==> src/rtl/i2c_led_host_pkg.sv <==
// Shared types and constants for the I2C LED write host.
// State encodings, direction bit and the default target address.
package i2c_led_host_pkg;

  typedef enum logic [2:0] {
    ST_IDLE,
    ST_START,
    ST_ADDR,
    ST_ACK,
    ST_LOAD,
    ST_DATA,
    ST_STOP
  } state_t;

  localparam logic       I2C_WRITE       = 1'b0;
  localparam logic [6:0] DEFAULT_ADDRESS = 7'h4A;

  function automatic logic [7:0] addr_byte(
    input logic [6:0] addr
  );
    return {addr, I2C_WRITE};
  endfunction

endpackage

==> src/rtl/i2c_quarter_timer.sv <==
// Quarter-bit divider for the I2C host.
// Freezes while stalled or while a target stretches SCL high phases.
module i2c_quarter_timer #(
  parameter int CLK_DIV = 16
) (
  input  logic       clk,
  input  logic       rst_n,
  input  logic       en,
  input  logic       hold,
  input  logic       scl_i,
  output logic       tick,
  output logic       mid,
  output logic [1:0] quarter
);

  localparam int CW = $clog2(CLK_DIV);
  localparam logic [CW-1:0] LAST = CW'(CLK_DIV - 1);
  localparam logic [CW-1:0] HALF = CW'(CLK_DIV / 2 - 1);

  logic [CW-1:0] cnt;
  logic          run;

  // Q2/Q3 are the SCL-high quarters; a low pad there is a stretch.
  assign run  = en & ~hold & ~(quarter[1] & ~scl_i);
  assign tick = run & (cnt == LAST);
  assign mid  = run & (quarter == 2'd3) & (cnt == HALF);

  always_ff @(posedge clk) begin
    if (!rst_n || !en) begin
      cnt     <= '0;
      quarter <= 2'd0;
    end else if (tick) begin
      cnt     <= '0;
      quarter <= quarter + 2'd1;
    end else if (run) begin
      cnt <= cnt + 1'b1;
    end
  end

endmodule

==> src/rtl/i2c_led_host.sv <==
// Single-master I2C write host streaming LED bytes to the bridge.
// START, address+W, N acked data bytes from a valid/ready stream, STOP.
module i2c_led_host
  import i2c_led_host_pkg::*;
#(
  parameter logic [6:0] ADDRESS = DEFAULT_ADDRESS,
  parameter int         CLK_DIV = 16
) (
  input  logic       clk,
  input  logic       rst_n,
  input  logic       start,
  input  logic [7:0] tdata,
  input  logic       tvalid,
  input  logic       tlast,
  output logic       tready,
  input  logic       scl_i,
  input  logic       sda_i,
  output logic       scl_o,
  output logic       sda_o,
  output logic       busy,
  output logic       done,
  output logic       nack
);

  state_t     state;
  logic [7:0] shreg;
  logic [2:0] bit_cnt;
  logic       last_byte;
  logic       nacked;
  logic       tick;
  logic       mid;
  logic [1:0] quarter;
  logic       stall;

  assign stall = (state == ST_LOAD);

  i2c_quarter_timer #(
    .CLK_DIV (CLK_DIV)
  ) u_timer (
    .clk     (clk),
    .rst_n   (rst_n),
    .en      (busy),
    .hold    (stall),
    .scl_i   (scl_i),
    .tick    (tick),
    .mid     (mid),
    .quarter (quarter)
  );

  always_ff @(posedge clk) begin
    if (!rst_n) begin
      state     <= ST_IDLE;
      shreg     <= 8'h00;
      bit_cnt   <= 3'd0;
      last_byte <= 1'b0;
      nacked    <= 1'b0;
      scl_o     <= 1'b1;
      sda_o     <= 1'b1;
      busy      <= 1'b0;
      tready    <= 1'b0;
      done      <= 1'b0;
      nack      <= 1'b0;
    end else begin
      tready <= 1'b0;
      done   <= 1'b0;
      nack   <= 1'b0;
      unique case (state)
        ST_IDLE: begin
          if (start) begin
            state     <= ST_START;
            busy      <= 1'b1;
            nacked    <= 1'b0;
            last_byte <= 1'b0;
          end
        end
        ST_START: begin
          if (tick) begin
            case (quarter)
              2'd1: sda_o <= 1'b0;
              2'd3: begin
                scl_o   <= 1'b0;
                shreg   <= addr_byte(ADDRESS);
                bit_cnt <= 3'd0;
                state   <= ST_ADDR;
              end
              default: ;
            endcase
          end
        end
        ST_ADDR, ST_DATA: begin
          if (tick) begin
            case (quarter)
              2'd0: sda_o <= shreg[7];
              2'd1: scl_o <= 1'b1;
              2'd3: begin
                scl_o   <= 1'b0;
                shreg   <= {shreg[6:0], 1'b0};
                bit_cnt <= bit_cnt + 3'd1;
                if (bit_cnt == 3'd7)
                  state <= ST_ACK;
              end
              default: ;
            endcase
          end
        end
        ST_ACK: begin
          if (mid && sda_i) begin
            nacked <= 1'b1;
            nack   <= 1'b1;
          end
          if (tick) begin
            case (quarter)
              2'd0: sda_o <= 1'b1;
              2'd1: scl_o <= 1'b1;
              2'd3: begin
                scl_o <= 1'b0;
                if (nacked || last_byte)
                  state <= ST_STOP;
                else
                  state <= ST_LOAD;
              end
              default: ;
            endcase
          end
        end
        ST_LOAD: begin
          // SCL stays low here; the timer is frozen until a byte lands.
          if (tready) begin
            if (tvalid) begin
              shreg     <= tdata;
              last_byte <= tlast;
              bit_cnt   <= 3'd0;
              state     <= ST_DATA;
            end
          end else if (tvalid) begin
            tready <= 1'b1;
          end
        end
        ST_STOP: begin
          if (tick) begin
            case (quarter)
              2'd0: sda_o <= 1'b0;
              2'd1: scl_o <= 1'b1;
              2'd3: begin
                sda_o <= 1'b1;
                busy  <= 1'b0;
                done  <= ~nacked;
                state <= ST_IDLE;
              end
              default: ;
            endcase
          end
        end
        default: state <= ST_IDLE;
      endcase
    end
  end

endmodule

==> config.mk <==
export PLATFORM = ihp-sg13g2
export DESIGN_NAME = i2c_led_host
export DESIGN_NICKNAME = d
export VERILOG_FILES = /design/src/rtl/i2c_led_host_pkg.sv /design/src/rtl/i2c_quarter_timer.sv /design/src/rtl/i2c_led_host.sv
export SDC_FILE = /design/constraint.sdc
export NUM_CORES = 1
export LEC_CHECK = 0
export ABC_CLOCK_PERIOD_IN_PS = 3700
export BUFFER_PORTS_ARGS = -buffer_cell sg13g2_buf_2
export CAP_MARGIN = 20
export CORE_MARGIN = 20
export CORE_UTILIZATION = 60
export CTS_BUF_LIST = sg13g2_buf_4
export CTS_CLUSTER_DIAMETER = 120
export CTS_CLUSTER_SIZE = 5
export DETAILED_ROUTE_END_ITERATION = 8
export PLACE_DENSITY = 0.92
export SLEW_MARGIN = 0
export SYNTH_ARGS = -nofsm -noshare
export SYNTH_HDL_FRONTEND = slang
export SYNTH_SLANG_ARGS = --single-unit
==> constraint.sdc <==
create_clock -name clk -period 3.7 [get_ports clk]
set_input_delay 0.185 -clock clk [delete_from_list [all_inputs] [get_ports clk]]
set_output_delay 0.185 -clock clk [all_outputs]
set_load 0.05 [all_outputs]
# Word-level counts from Yosys, hierarchy flattened
# Index checks and enable logic that the tools add are counted.
[word_totals]
output_inout_bits = 6
reg_bits = 28
in_bits = 15
[op_classes]
add_sub_neg = 3
bitwise = 11
reduce_logical = 26
muxes = 52
n_eq_ne = 31
[op_table]
columns = ["operator", "count"]
rows = [
  ["two-way mux 3 bit", 16],
  ["two-way mux 8 bit", 6],
  ["inequality test 2 bit (second input constant)", 12],
  ["one-hot mux 8 bit (3 select lines)", 1],
  ["two-way mux 1 bit", 19],
  ["one-hot mux 3 bit (6 select lines)", 1],
  ["AND reduction 7 bit", 2],
  ["equality test 3 bit (second input constant)", 4],
  ["inequality test 2 x 1 -> 1 bit (second input constant)", 6],
  ["AND reduction 12 bit", 1],
  ["AND reduction 4 bit", 3],
  ["one-hot mux 1 bit (2 select lines)", 5],
  ["one-hot mux 3 bit (3 select lines)", 1],
  ["AND reduction 9 bit", 1],
  ["AND 1 bit", 6],
  ["equality test 3 x 2 -> 1 bit (second input constant)", 2],
  ["nonzero test 2 bit", 3],
  ["nonzero test 3 bit", 2],
  ["OR reduction 3 bit", 2],
  ["NOT 1 bit", 5],
  ["adder 4 x 1 -> 4 bit (second input constant)", 1],
  ["equality test 4 x 3 -> 1 bit (second input constant)", 1],
  ["equality test 4 bit (second input constant)", 1],
  ["one-hot mux 1 bit (4 select lines)", 1],
  ["18 further kinds", 21],
]

# Logic depth before layout (Yosys ltp)
[depth]
depth_word = 9
mapped_depth = 7
depth_no_buf = 5

# Cells and area by module
# From an unflattened synthesis, not the netlist that was laid out.
[unflattened]
cells_unflattened = 212
hier_area_um2 = 3292.8
[modules_own_cells]
columns = ["mod", "seq_area_each_um2", "area_per_inst_um2", "cells_each", "instances"]
rows = [
  ["i2c_led_host", 1077.8, 2688.6, 177, 1],
  ["i2c_quarter_timer", 293.9, 604.2, 35, 1],
]

# Worst setup path before layout
# No wires, ideal clock.
[synth_timing]
path_kind = "flip-flop to flip-flop"
startpoint = "register busy"
endpoint = "register nacked"
t_arrival_ps = 1102
path_stages_with_launch = 7
slack_ps = 2460
n_path_buf = 1
t_required_ps = 3562
synth_period_minus_slack_ps = 1240
cell_sequence = "dfrbpq_1 -> inv_1 -> a221oi_1 -> buf_4 -> nand4_1 -> or4_1 -> a221oi_1"
[synth_between]
elab_chain_len = 7
[synth_lines]
columns = ["element", "line_no", "rtl"]
rows = [
  ["start: declaration", "i2c_led_host.sv:20", "output logic busy,"],
  ["start signal: assignment", "i2c_led_host.sv:59", "busy <= 1'b0;"],
  ["start signal: assignment", "i2c_led_host.sv:71", "busy <= 1'b1;"],
  ["start signal: assignment", "i2c_led_host.sv:146", "busy <= 1'b0;"],
  ["AND 1 bit (2 in series)", "i2c_quarter_timer.sv:24", "assign run = en & ~hold & ~(quarter[1] & ~scl_i);"],
  ["AND 1 bit (2 in series)", "i2c_quarter_timer.sv:26", "assign mid = run & (quarter == 2'd3) & (cnt == HALF);"],
  ["logical AND 1 bit", "i2c_led_host.sv:107", "if (mid && sda_i) begin"],
  ["inequality test 2 bit (no source line)", "-", ""],
  ["AND reduction 3 bit (no source line)", "-", ""],
  ["end signal: assignment", "i2c_led_host.sv:56", "nacked <= 1'b0;"],
  ["end signal: assignment", "i2c_led_host.sv:72", "nacked <= 1'b0;"],
  ["end signal: assignment", "i2c_led_host.sv:108", "nacked <= 1'b1;"],
  ["end: declaration", "i2c_led_host.sv:29", "logic nacked;"],
]
# No other way between the ends.
# A chain may end at the register's enable or synchronous reset.

# Worst setup path after layout
[layout_timing]
startpoint = "register state[0]"
endpoint = "register shreg[4]"
[layout_between]
elab_chain_len = 7
elab_cells_between_ends = 18
cone_classes = "eq/ne (10); mux (1); bitwise (4); reduce/logical (3)"
[layout_lines]
columns = ["element", "line_no", "rtl"]
rows = [
  ["start: declaration", "i2c_led_host.sv:25", "state_t state;"],
  ["start signal: assignment", "i2c_led_host.sv:52", "state <= ST_IDLE;"],
  ["start signal: assignment", "i2c_led_host.sv:70", "state <= ST_START;"],
  ["start signal: assignment", "i2c_led_host.sv:84", "state <= ST_ADDR;"],
  ["equality test 3 bit", "i2c_led_host.sv:35, i2c_led_host.sv:67", ""],
  ["NOT 1 bit (no source line)", "-", ""],
  ["AND 1 bit (2 in series)", "i2c_quarter_timer.sv:24", ""],
  ["AND 1 bit", "i2c_quarter_timer.sv:25", "assign tick = run & (cnt == LAST);"],
  ["inequality test 2 bit (no source line)", "-", ""],
  ["AND reduction 7 bit (no source line)", "-", ""],
  ["end signal: assignment", "i2c_led_host.sv:82", "shreg <= addr_byte(ADDRESS);"],
  ["end signal: assignment", "i2c_led_host.sv:97", "shreg <= {shreg[6:0], 1'b0};"],
  ["end signal: assignment", "i2c_led_host.sv:130", "shreg <= tdata;"],
  ["end: declaration", "i2c_led_host.sv:26", "logic [7:0] shreg;"],
]
# Several ways; a longest one is shown, not always the timed one.

==> results.toml <==
[outcome]
status = "finished clean"

[power_and_ir_drop]
p_int_mw = 0.557
ir_drop_mv = 2.82
power_frac_clock_pct = 14.6
power_mw = 0.792
combPwrFrac_pct = 29.6
p_switching_mw = 0.234
p_sw_share_pct = 29.6
power_density_nw_per_um2 = 220
p_leak_nw = 96.3
seqPwrFrac_pct = 55.9

[min_path]
min_to = "tready$_SDFF_PP0_"
hp-class = "primary input to flip-flop"
min_from = "tvalid"
min_path_cells = 3

[route]
dr_wl_metal4_um = 315
drt-metal2-wl_um = 3200
first_iter_violations = 127
num_vias = 1684
metal3WireLength_um = 2590
drt-total-wl_um = 6130
routed_via_density = 6.31
drc = 0
routedWlPerCell_um = 23.0
dr.pass1.iters = 4
ant_nets = 0

[global_routing]
grt_pass1_wl_um = 9900
grt-busiest-layer = "Metal2"
grt_max_degree = 9
grt_util_metal4_pct = 0.0386
metal2_usage_pct = 18.7
track_usage_pct = 6.98
use_metal3_pct = 10.3
grt_pass1_vias = 1600
grt_overflow = 0
antenna_found_initial = 0

[yosys]
yosys_warnings = 1
ys_seq_elements = 28
syn_inst = 214
synth.cell_area_sq_um = 3180
ys_seq_area_share_pct = 43.1
yosys.cell_types.count = 33
synth.avg_cell_area_sq_um = 14.9

[clocking]
clock_latency_ns = 0.21
cts_tree = "done"
htree_num_levels = 2
clock_path_buffers = 2
clk_pin_slew_worst_paths_ns = 0.06
ctsResizeCount = 0
cts-root-buf = "buf_4"
clock-sinks = 28
hold_buffers = 0
cts_buffers = 5
cts_post_setup_buffers_inserted = 0

[floorplanning]
fp.dieH_um = 113
taps = 0
dieArea_sq_um = 12700
initial_utilization_pct = 64.6
core-area_sq_um = 4930
num_io_pins = 21
placementRows = 18
die-width_um = 113

[timing]
tns_ns = 0
relSlewSlack_pct = 88.3
min_period_ns = 1.54
fmax_mhz = 648
maxSlewViolCount = 0
worst_slack_ns = 2.16
final.setup_skew_ns = 0.0125
timing.final.hold_violations = 0
setup_violations = 0
drv_fanout = 0
timing.final.crit_share_pct = 41.7
holdWs_ns = 0.169
grt_setup_unrepaired = "false"
worst_pin_slew_ns = 0.294

[layout]
drive_gt1_share_pct = 10.5
area_growth_pct = 13.3
fin_cells = 267
fin_area_sq_um = 3610
antennaDiodeCount = 0
fillers = 243
nets = 284
post-route-util_pct = 73.1

[placed_design]
dp_slack_ns = 2.22
port_buffers = 20
gp_congestion = 0.480
dp_hpwl_um = 4870
dpl_cell_area_sq_um = 3530
dp_cells = 262

[worst_setup_path]
crit_path_start_kind = "flip-flop"
critical_path_buf_inv_count = 2
crit_arrival_ns = 1.62
crit_family = "compound AO/OA/AOI/OAI gates"
path_cells = "buf_1 -> o21ai_1 -> a21oi_1 -> buf_1 -> nand4_1 -> a21oi_1"
critical_path.max_stage_delay_ns = 0.29
r2r_cells = 6
reg2reg_setup_slack_ns = 2.16
cp_data_required_time_ns = 3.77
r2r_start = "state[0]$_SDFFE_PN0P_"
cp_max_fo = 8
rr_endpoint = "shreg[4]$_SDFFE_PN0P_"
slowest_stage = "a21oi_1"
crit_type = "flip-flop to flip-flop"
endpoint_kind = "flip-flop"

[job]
max_cap_viol_count = 0
[power by group through the flow]
stage	logic, mW	registers [mW]	clock network [mW]
after floorplan	0.177	0.445	0
final	0.234	0.442	0.115
after global placement	0.219	0.448	0
after CTS	0.228	0.442	0.116
after global routing	0.255	0.444	0.127
after detailed placement	0.226	0.448	0
[layout make-up]
class | instances | area, sq um | share of cell area, %
tie | 28 | 203 | 5.63
timing repair buffer | 33 | 276 | 7.65
sequential | 28 | 1370 | 38.0
inverter | 12 | 67.1 | 1.86
multi-input combinational | 161 | 1620 | 44.8
clock buffer | 5 | 72.6 | 2.01
[state kept, by name, summed over array words and instances (netlist names)]
name,flops
state,3
u_timer.quarter,2
scl_o,1
busy,1
bit_cnt,3
nacked,1
sda_o,1
tready,1
nack,1
u_timer.cnt,4
shreg,8
done,1
last_byte,1
[synthesized netlist by cell type]
cell	count	area, sq um
a21oi_1	19	172
and4_1	1	14.5
or4_1	2	29.0
and3_1	6	76.2
tiehi	1	7.26
mux2_1	4	72.6
xor2_1	4	58.1
nand3_1	8	72.6
buf_1	7	50.8
nand2b_1	13	118
nand3b_1	1	12.7
buf_2	2	18.1
inv_1	11	59.9
xnor2_1	3	43.5
nor3_1	9	81.6
buf_4	2	29.0
nor2b_1	7	63.5
a22oi_1	6	65.1
inv_2	1	7.26
nor2_1	19	138
a21o_1	4	50.8
nor2b_2	1	12.7
dfrbpq_1	28	1370
buf_8	1	23.6
and2_1	2	18.1
or3_1	1	12.7
nor4_1	3	32.7
a21o_2	1	14.5
or2_1	1	9.07
a221oi_1	6	87.1
nand2_1	13	94.3
nand4_1	12	131
o21ai_1	15	136
[worst register-to-register path, stage delays in order, from the launching register on]
cell and delay (ns):
dfrbpq_1 0.27, buf_1 0.21, o21ai_1 0.17, a21oi_1 0.29
buf_1 0.23, nand4_1 0.14, a21oi_1 0.10
[metal layers]
metal / up-vias / share of wire (%)
Metal4: 4 / 5.1
Metal3: 65 / 42
Metal5: - / 0.33
Metal2: 751 / 52
Metal1: 864 / -
[cell families (layout without fill, tap and decap cells)]
group           after synthesis  in the layout  synth area share [%]
flops                        28             28                  43.1
compound gates               51             51                  16.5
buf+inv                      24             50                  5.93
xor+xnor                      7              7                  3.19
other cells                   1             28                 0.228
mux                           4              4                  2.28
simple gates                 99             99                  28.8
[worst max-delay path by stage]
| stage | start | to | slack, ns | cells past startpoint |
|---|---|---|---|---|
| finish | state[0]$_SDFFE_PN0P_ | shreg[4]$_SDFFE_PN0P_ | 2.16 | 6 |
| global route | state[0]$_SDFFE_PN0P_ | nack$_SDFF_PN0_ | 1.97 | 6 |
| CTS | state[0]$_SDFFE_PN0P_ | shreg[4]$_SDFFE_PN0P_ | 2.18 | 6 |
| detailed placement | state[0]$_SDFFE_PN0P_ | nack$_SDFF_PN0_ | 2.22 | 6 |
| global placement | state[0]$_SDFFE_PN0P_ | nacked$_SDFFE_PN0P_ | 2.28 | 6 |
| floorplan | busy$_SDFFE_PN0P_ | nacked$_SDFFE_PN0P_ | 2.46 | 6 |
[cells in the final DEF, fill, tap and decap left out, types with 5 or more instances in the layout]
master	Yosys	routed
dfrbpq_1	28	28
tiehi	1	28
buf_2	2	20
nor2_1	19	19
a21oi_1	19	19
o21ai_1	15	15
nand2_1	13	13
nand2b_1	13	13
buf_1	7	13
nand4_1	12	12
inv_1	11	11
nor3_1	9	9
nand3_1	8	8
nor2b_1	7	7
and3_1	6	6
a22oi_1	6	6
a221oi_1	6	6
buf_4	2	5
Power figures use the tool's default switching activity.
